### config.mk
export PLATFORM = asap7
export DESIGN_NAME = deadlock_idx0_monitor
export DESIGN_NICKNAME = d
export VERILOG_FILES = /design/src/rtl/deadlock_mon_pkg.sv /design/src/rtl/deadlock_idx0_monitor_stall_timer.sv /design/src/rtl/deadlock_idx0_monitor.sv
export SDC_FILE = /design/constraint.sdc
export NUM_CORES = 1
export LEC_CHECK = 0
export CAP_MARGIN = 20
export CORE_MARGIN = 0.5
export CORE_UTILIZATION = 35
export CORNER = BC
export CTS_CLUSTER_DIAMETER = 25
export CTS_CLUSTER_SIZE = 14
export DETAILED_ROUTE_END_ITERATION = 12
export DONT_BUFFER_PORTS = 1
export PLACE_DENSITY = 0.52
export SYNTH_ARGS = -nofsm -noshare
export SYNTH_HDL_FRONTEND = slang
export SYNTH_SLANG_ARGS = --single-unit
### constraint.sdc
# times in ps, capacitances in fF
create_clock -name clock -period 255 [get_ports clock]
set_clock_uncertainty 20 [all_clocks]
set_input_delay 25.5 -clock clock [delete_from_list [all_inputs] [get_ports clock]]
set_output_delay 25.5 -clock clock [all_outputs]
set_load 3 [all_outputs]
### src/rtl/deadlock_mon_pkg.sv
// Shared definitions for the per-kernel deadlock monitor: FSM states and
// counter sizing.
package deadlock_mon_pkg;

  localparam int DEFAULT_STALL_CYCLES = 1024;
  localparam int CNT_W                = 16;

  typedef enum logic [1:0] {
    RUN     = 2'd0,
    SUSPECT = 2'd1,
    DEAD    = 2'd2
  } mon_state_e;

endpackage

### src/rtl/deadlock_idx0_monitor_stall_timer.sv
// Saturating frozen-stall cycle counter with clear / load-1 / increment
// controls and a terminal-count flag for the deadlock monitor FSM.
module stall_timer
  import deadlock_mon_pkg::*;
#(
  parameter int STALL_CYCLES = DEFAULT_STALL_CYCLES
) (
  input  logic clock,
  input  logic reset,
  input  logic clr,
  input  logic load1,
  input  logic inc,
  output logic tc
);

  localparam logic [CNT_W-1:0] CNT_MAX = '1;
  localparam logic [CNT_W-1:0] THRESH  = CNT_W'(STALL_CYCLES);

  logic [CNT_W-1:0] cnt;

  always_ff @(posedge clock or posedge reset) begin
    if (reset) begin
      cnt <= '0;
    end else if (clr) begin
      cnt <= '0;
    end else if (load1) begin
      cnt <= CNT_W'(1);
    end else if (inc && (cnt != CNT_MAX)) begin
      cnt <= cnt + 1'b1;
    end
  end

  // cnt holds the number of frozen samples already seen; one further matching
  // sample after THRESH of them declares the deadlock.
  assign tc = (cnt >= THRESH);

endmodule

### src/rtl/deadlock_idx0_monitor.sv
// Per-kernel deadlock detector: raises sticky `block` when the kernel stays
// stalled with a frozen signal pattern. Define DEADLOCK_MON_CAUSE_EN to add
// the `cause` output capturing the frozen pattern.
module deadlock_idx0_monitor
  import deadlock_mon_pkg::*;
#(
  parameter int AXIS_W       = 3,
  parameter int IDLE_W       = 2,
  parameter int INST_W       = 1,
  parameter int STALL_CYCLES = DEFAULT_STALL_CYCLES
) (
  input  logic                              clock,
  input  logic                              reset,
  input  logic [AXIS_W-1:0]                 axis_block_sigs,
  input  logic [IDLE_W-1:0]                 inst_idle_sigs,
  input  logic [INST_W-1:0]                 inst_block_sigs,
`ifdef DEADLOCK_MON_CAUSE_EN
  output logic [AXIS_W+IDLE_W+INST_W-1:0]   cause,
`endif
  output logic                              block
);

  localparam int SIG_W = AXIS_W + IDLE_W + INST_W;

  mon_state_e       state, state_d;
  logic [SIG_W-1:0] sig;
  logic [SIG_W-1:0] snapshot;
  logic             stall;
  logic             sig_match;
  logic             t_clr, t_load1, t_inc, t_tc;
  logic             snap_load;
  logic             block_set;

  assign sig       = {axis_block_sigs, inst_idle_sigs, inst_block_sigs};
  assign stall     = (|axis_block_sigs) | (|inst_block_sigs);
  assign sig_match = (sig == snapshot);

  stall_timer #(
    .STALL_CYCLES(STALL_CYCLES)
  ) u_stall_timer (
    .clock (clock),
    .reset (reset),
    .clr   (t_clr),
    .load1 (t_load1),
    .inc   (t_inc),
    .tc    (t_tc)
  );

  // Unknown inputs fall through to the restart branch, so they never count
  // toward a deadlock.
  always_comb begin
    state_d   = state;
    t_clr     = 1'b0;
    t_load1   = 1'b0;
    t_inc     = 1'b0;
    snap_load = 1'b0;
    block_set = 1'b0;
    case (state)
      RUN: begin
        if (stall) begin
          snap_load = 1'b1;
          t_load1   = 1'b1;
          state_d   = SUSPECT;
        end else begin
          t_clr = 1'b1;
        end
      end
      SUSPECT: begin
        if (!stall) begin
          t_clr   = 1'b1;
          state_d = RUN;
        end else if (sig_match) begin
          if (t_tc) begin
            block_set = 1'b1;
            state_d   = DEAD;
          end else begin
            t_inc = 1'b1;
          end
        end else begin
          snap_load = 1'b1;
          t_load1   = 1'b1;
        end
      end
      DEAD: begin
        state_d = DEAD;
      end
      default: begin
        state_d = RUN;
      end
    endcase
  end

  // Registered state, snapshot and sticky flag; reset is the only exit from DEAD.
  always_ff @(posedge clock or posedge reset) begin
    if (reset) begin
      state    <= RUN;
      snapshot <= '0;
      block    <= 1'b0;
    end else begin
      state <= state_d;
      if (snap_load) begin
        snapshot <= sig;
      end
      if (block_set) begin
        block <= 1'b1;
      end
    end
  end

`ifdef DEADLOCK_MON_CAUSE_EN
  always_ff @(posedge clock or posedge reset) begin
    if (reset) begin
      cause <= '0;
    end else if (block_set) begin
      cause <= snapshot;
    end
  end
`endif

endmodule

==> out/metrics.cfg, run 1 <==
[run_status]
outcome = complete, no violations

[placed_design]
placed_cells = 196
hpwlAfterDp_um = 218
place.gp.congestion = 0.518
io_buffers = 0

[logic_synthesis]
synth_cell_types = 34
ys.flop_type = DFFASRHQNx1
synth_comb_area_leader = simple AND/OR/NAND/NOR gates
synth_compound_area_share_pct = 18.1
synth-xor-area-share_pct = 5.56
ys_warn_count = 1
synth_cells = 123
synth.avg_cell_area_um2 = 0.164
seq_area_frac_synth_pct = 47.0
synth-adder-area-share_pct = 0
netlist_area_um2 = 20.2
synthSimpleGateAreaFrac_pct = 25.0
ys_ff_latch = 25
async_flop_share_pct = 100

[timing]
fmax_mhz = 4600
slew_violations = 0
tns_ps = 0
post-route-period-util_pct = 85.3
hold_viol = 0
fin_crit_ps = 217
maxSlewHeadroom_pct = 50.4
setup_viol = 0
worst_pin_slew_ps = 159
rsz0062_at_grt = false

[critical_path]
cp_num_cells = 5
critical_path.startpoint_type = register
r2r_setup_slack_ps = 38
crit_arrival_ps = 226
cp-end-kind = register
crit_family = compound AO/OA/AOI/OAI gates
r2r-start = snapshot[1]
crit_path_max_incr_delay_ps = 52
required_ps = 263
crit_path_start = snapshot[1]
r2r_cells = 5
critPathBufInv = 1
worstSetupEndpoint = snapshot[3]
crit_chain = XOR2x2, AND4x2, AO31x2, OA21x2, BUFx2
r2r_end = snapshot[3]
cp_slowest_cell = DFFASRHQNx1
critPathMaxFanout = 12
criticalPathCategory = register to register

[finish]
layout.nets = 174
final_cells = 219
antennaDiodeCount = 0
area_growth_pct = 19.5
drive_gt1_share_pct = 37.6

[detailed_routing]
wl_um = 332
drc_errors = 0
vias = 1290
drt_iter0_drc = 31
viasPerCell = 5.89
wl_per_cell_um = 1.52
drtPass1Iterations = 2
antenna_left = 0

[floorplanning]
chipWidth_um = 8.59
dieArea_um2 = 73.8
rows = 27
core_area_um2 = 54.7
pin_count = 9
start_util_pct = 36.9
die_h_um = 8.59

[cts]
root_buffer = BUFx2
clockBufferDepth = 2
cts_hold_repair.buffers = 19
cts_sinks = 25
tritoncts = done
cts_buffers = 3
ctsResizeCount = 0
path_clk_slew_ps = 31
insertion_delay_ps = 37
post-cts-setup-buffer-count = 0
htreeDepth = 1

[hold_path]
hold_class = input pin to register
min_from = inst_idle_sigs[0]

[power]
vdd_ir_drop_max_uv = 2180
p_leak_nw = 11.4
p_per_area_nw_per_um2 = 9570

[global_route]
grt_pass1_wl_um = 577
track_usage_pct = 5.98
grt_max_degree = 26
grt_overflow = 0
grt_pass1_vias = 1264

[run]
drv_cap = 0

==> worst min path at each step <==
stage	to	slack, ps	cells after the start
floorplan	snapshot[3]	10	1
global placement	snapshot[0]	11	1
detailed placement	snapshot[2]	11	1
CTS	snapshot[2]	1	4
global route	snapshot[1]	2	4
finish	snapshot[1]	4	4
==> state kept, by name (all words and copies together), names as in the netlist <==
name / cells
u_stall_timer.cnt: 16
snapshot: 6
state: 2
block: 1
==> synth_stat cells (3+ instances only) <==
cell,n,area [um^2]
OA211x2,3,0.350
AND3x1,3,0.262
DFFASRHQNx1,25,9.48
OR4x1,6,0.612
NAND2x1,7,0.612
INVx1,5,0.219
OAI21x1,7,0.816
AOI21x1,3,0.350
OR5x1,6,0.700
XOR2x2,6,0.962
NOR2x1,7,0.612
OA21x2,13,1.33
==> cell families (layout without fill, tap and decap cells) <==
family,after synthesis,count (layout)
XOR/XNOR,7,7
other,1,25
flip-flops,25,25
AND/OR/NAND/NOR,48,48
AO/OA/AOI/OAI,31,31
buffers and inverters,11,29
==> metal layers <==
| metal | vias to the layer above | global-route usage (%) | routed length [um] |
|---|---|---|---|
| M1 | 500 | - | - |
| M2 | 737 | 15.1 | 151 |
| M3 | 41 | 10.9 | 158 |
| M4 | 12 | 1.37 | 15 |
| M5 | 0 | 1.78 | 7 |
| M6 | 0 | 0 | 0 |
| M7 | - | 0 | 0 |
==> area by class of cell <==
| type | count | area, um^2 |
|---|---|---|
| well taps | 54 | 1.57 |
| inverters | 5 | 0.219 |
| repair buffers | 20 | 1.47 |
| fillers | 280 | 30.6 |
| multi-input cells | 86 | 9.83 |
| clock buffers | 4 | 0.452 |
| flip-flops and latches | 25 | 9.48 |
| tie cells | 25 | 1.09 |
==> report_power, final <==
part / internal [mW] / switching, mW
logic: 0.0208 / 0.0213
clock network: 0.0429 / 0.0461
registers: 0.0964 / 0.00320
==> worst min-delay path, cell delays in order <==
cell and delay [ps]:
BUFx2 11, BUFx2 12, OA21x2 15, BUFx2 12
==> metrics by stage <==
stage / instance area [um^2] / hold slack, ps / util (%) / worst slack [ps] / total power [mW]
2_1_floorplan: 21.2 / 10.4 / - / 47.3 / 0.135
3_3_place_gp: 22.3 / 10.6 / 40.7 / 41.5 / 0.136
3_5_place_dp: 22.3 / 10.6 / 40.7 / 43.3 / 0.137
4_1_cts: 24.1 / 1.32 / 44.1 / 37.6 / 0.234
5_1_grt: 24.1 / 1.84 / 44.1 / 32.6 / 0.239
6_report: 24.1 / 3.55 / 44.1 / 37.6 / 0.231
==> layout by cell type, fill, tap and decap left out <==
cell type and instances:
OA21x2 13, NOR2x2 2, DFFASRHQNx1 25, BUFx12 1
XOR2x2 6, BUFx3 1, OR3x1 2, NOR3x1 2
NOR2x1 7, OR2x4 1, BUFx2 22, AO32x1 1
AND2x2 2, OAI21x1 7, OA211x2 3, OR5x1 6
OR4x1 6, AND3x1 3, OR2x2 2, TIEHIx1 25
NAND2x1 7, AND4x2 1, AO21x1 1, AND2x4 1
NAND3x1 1, AND4x1 1, AOI22x1 1, AOI21x1 3
AO31x2 2, OR4x2 1, INVx1 5, NAND2x2 1
XNOR2x2 1, OR3x2 2
No activity file was read; power rests on OpenSTA's default activity.
==> run 2: changes to the inputs <==
Settings changed: MAX_ROUTING_LAYER set to M5, REMOVE_ABC_BUFFERS set to 1, TNS_END_PERCENT set to 5.
==> out/metrics.cfg, run 2 (same netlist as run 1, synthesis figures left out) <==
[placed_design]
place.gp.congestion = 0.506
io_buffers = 0
hpwlAfterDp_um = 229

[timing]
post-route-period-util_pct = 86.1
slew_violations = 0
timing.hold.ws_ps = 3.18
fmax_mhz = 4550
fin_crit_ps = 220
worst_pin_slew_ps = 154
hold_viol = 0
rsz0062_at_grt = false
maxSlewHeadroom_pct = 51.8
setup_viol = 0
tns_ps = 0

[floorplanning]
dieArea_um2 = 73.8
die_h_um = 8.59
pin_count = 9
core_area_um2 = 54.7
chipWidth_um = 8.59
start_util_pct = 36.9
rows = 27

[power]
swShare_pct = 32.9
vdd_ir_drop_max_uv = 2190
combPwrFrac_pct = 20.3
p_leak_nw = 11.2
power_frac_seq_pct = 48.3
p_switching_uw = 67.7
intPower_uw = 138
power_frac_clock_pct = 31.4
p_per_area_nw_per_um2 = 8600

[detailed_routing]
antenna_left = 0
wl_per_cell_um = 1.49
wl_um = 326
drt_iter0_drc = 18
drc_errors = 0
drtPass1Iterations = 2
viasPerCell = 5.75
vias = 1259

[critical_path]
criticalPathCategory = register to register
cp-end-kind = register
crit_arrival_ps = 223
critical_path.startpoint_type = register
critPathMaxFanout = 6
required_ps = 258

[finish]
largest_register_ffs = 16
most-common-layout-cells = 25 x DFFASRHQNx1, 25 x TIEHIx1, 23 x BUFx2, 13 x OA21x2
reg.largest.list = u_stall_timer.cnt: 16 flops, snapshot: 6 flops, state: 2 flops
area_growth_pct = 18.7
drive_gt1_share_pct = 37.6
antennaDiodeCount = 0
layout.nets = 174
regMostFlops = u_stall_timer.cnt

[run]
drv_cap = 0

[global_route]
grt_pass1_vias = 1218
track_usage_pct = 7.37
grt_max_degree = 26
grt_pass1_wl_um = 539
grt_overflow = 0

[cts]
clockBufferDepth = 2
path_clk_slew_ps = 31
cts_buffers = 3
insertion_delay_ps = 37
root_buffer = BUFx2
post-cts-setup-buffer-count = 0
tritoncts = done
cts_sinks = 25
htreeDepth = 1

[run_status]
outcome = complete, no violations

[hold_path]
hold_class = input pin to register

## run 2: cell count changes in the layout (fill, tap and decap cells not counted)
cell	delta
BUFx2	+1
BUFx12	-1
## run 2: stage by stage
stage               util (%)  instances  setup WS (ps)  cell area, um^2  total power, mW
CTS                     43.8        219           36.3             24.0            0.209
floorplan                  -        141           50.0             20.6            0.134
detailed placement      40.7        196           41.6             22.3            0.137
global placement        40.7        196           42.9             22.3            0.137
finish                  43.8        219           35.4             24.0            0.206
global route            43.8        219           30.7             24.0            0.213
## run 2: critical path, stage by stage (launching register included)
cell,delay (ps)
DFFASRHQNx1,61
OR5x1,39
OR2x2,21
OR5x1,37
OA21x2,22
NOR2x2,7
## run 2: cell type report
type                       count  area (um^2)
clock buffer                   4        0.292
fill                         285         30.8
inverter                       5        0.219
multi-input combinational     86         9.83
sequential                    25         9.48
tap                           54         1.57
tie                           25         1.09
timing repair buffer          20         1.47
## run 2: path summary, 6_finish.rpt
check	start	end	slack, ps	cells past startpoint
max reg2reg	u_stall_timer.cnt[2]	u_stall_timer.cnt[10]	35	5
max in group asynchronous	reset	u_stall_timer.cnt[4]	187	2
min reg2reg	u_stall_timer.cnt[1]	u_stall_timer.cnt[1]	19	1
min in group asynchronous	reset	u_stall_timer.cnt[12]	3	2
min	axis_block_sigs[1]	snapshot[4]	3	4
max	u_stall_timer.cnt[2]	u_stall_timer.cnt[10]	35	5
## run 2: per-layer routing
| layer | share of wire, % | track usage, % | wire (um) |
|---|---|---|---|
| M2 | 40 | 12.7 | 131 |
| M7 | 0 | - | 0 |
| M5 | 2.5 | 1.96 | 8 |
| M6 | 0 | - | 0 |
| M3 | 52 | 11.6 | 170 |
| M4 | 5.2 | 1.32 | 17 |
## run 2: power groups by stage
| stage | Clock, mW | Combinational (mW) | Sequential [mW] |
|---|---|---|---|
| finish | 0.0646 | 0.0418 | 0.0996 |
| global route | 0.0699 | 0.0436 | 0.0999 |
| CTS | 0.0673 | 0.0418 | 0.0996 |
| detailed placement | 0 | 0.0340 | 0.103 |
| global placement | 0 | 0.0340 | 0.103 |
| floorplan | 0 | 0.0312 | 0.103 |
## run 2: timing repair
action	4_1_cts	5_1_grt
hold buffers	19	0
hold endpoints to repair	31	0
gates resized for setup	0	0
==> run 3: changes to the inputs <==
Settings changed: PLACE_DENSITY 0.52 to not set.
==> out/metrics.cfg, run 3 (same netlist as run 1, synthesis figures left out) <==
[finish]
fillCellCount = 273
regMostFlops = u_stall_timer.cnt
multi_input_area_um2 = 9.83
seqCellArea_um2 = 9.48
area_growth_pct = 19.1
most-common-layout-cells = 25 x DFFASRHQNx1, 25 x TIEHIx1, 23 x BUFx2, 13 x OA21x2
drive_gt1_share_pct = 38.0
reg.largest.list = u_stall_timer.cnt: 16 flops, snapshot: 6 flops, state: 2 flops
layout.nets = 175
fin_util_pct = 43.9
antennaDiodeCount = 0
largest_register_ffs = 16

[critical_path]
criticalPathCategory = register to register
cp-end-kind = register
critPathMaxFanout = 6
required_ps = 258
critical_path.startpoint_type = register
crit_arrival_ps = 224

[power]
vdd_ir_drop_max_uv = 2110
p_per_area_nw_per_um2 = 8540
p_leak_nw = 11.3

[detailed_routing]
vias = 1307
wl_per_cell_um = 1.48
wl_um = 325
antenna_left = 0
viasPerCell = 5.94
drc_errors = 0
drtPass1Iterations = 3
drt_iter0_drc = 28

[cts]
htreeDepth = 1
cts_hold_repair.buffers = 19
insertion_delay_ps = 36
post-cts-setup-buffer-count = 0
tritoncts = done
cts_buffers = 3
ctsResizeCount = 0
root_buffer = BUFx2
path_clk_slew_ps = 30
clockBufferDepth = 2
cts_sinks = 25

[timing]
maxSlewHeadroom_pct = 51.5
timing.hold.ws_ps = 1.31
fin_crit_ps = 221
fmax_mhz = 4520
slew_violations = 0
setup_viol = 0
worst_pin_slew_ps = 155
tns_ps = 0
rsz0062_at_grt = false
hold_viol = 0
post-route-period-util_pct = 86.8

[floorplanning]
start_util_pct = 36.9
dieArea_um2 = 73.8
core_area_um2 = 54.7
rows = 27
die_h_um = 8.59
pin_count = 9
chipWidth_um = 8.59

[placed_design]
io_buffers = 0
hpwlAfterDp_um = 234
place.gp.congestion = 0.522

[global_route]
grt_pass1_vias = 1251
grt_pass1_wl_um = 554
track_usage_pct = 7.39
grt_overflow = 0
grt_max_degree = 26

[hold_path]
hold_class = input pin to asynchronous set/reset pin

[run_status]
outcome = complete, no violations

[run]
drv_cap = 0

[run 3: metrics by stage]
step	cells	setup slack, ps	instance area [um^2]	total power [mW]
floorplan	141	50.0	20.6	0.134
global placement	197	42.2	22.4	0.136
detailed placement	197	41.1	22.4	0.137
CTS	220	35.1	24.0	0.208
global route	220	29.7	24.0	0.214
finish	220	33.6	24.0	0.205
[run 3: path summary, 6_finish.rpt]
check / end / start / cells past startpoint / slack [ps]
min in group clock: snapshot[0] / inst_block_sigs / 4 / 4
setup reg to reg: u_stall_timer.cnt[9] / u_stall_timer.cnt[2] / 5 / 34
max in group asynchronous: u_stall_timer.cnt[3] / reset / 2 / 185
hold / removal: snapshot[2] / reset / 2 / 1
hold reg to reg: u_stall_timer.cnt[1] / u_stall_timer.cnt[1] / 1 / 18
setup / recovery: u_stall_timer.cnt[9] / u_stall_timer.cnt[2] / 5 / 34
[run 3: critical path, stage by stage, from the launching register on]
cell and delay, ps:
DFFASRHQNx1 61, OR5x1 39, OR4x1 28, OR4x1 31
OA21x2 20, NOR2x1 8
[run 3: metal layers]
layer	GRT usage, %	vias to the layer above	routed length [um]
M6	-	0	0
M7	-	-	0
M3	11.7	46	175
M1	-	502	-
M5	1.32	0	4
M4	1.43	7	17
M2	13.2	752	127
[run 3: cell type report]
cell class,instances,area share [%]
timing repair buffer,21,6.49
tap,54,6.55
inverter,5,0.910
multi-input combinational,86,40.9
clock buffer,4,1.21
sequential,25,39.4
tie,25,4.55
[run 3: power by group]
group / switching, mW / internal [mW] / leakage [nW] / total, mW
sequential: 0.00311 / 0.0964 / 2.66 / 0.0995
clock: 0.0428 / 0.0211 / 0.174 / 0.0639
combinational: 0.0210 / 0.0210 / 8.49 / 0.0419
total: 0.0668 / 0.139 / 11.3 / 0.205
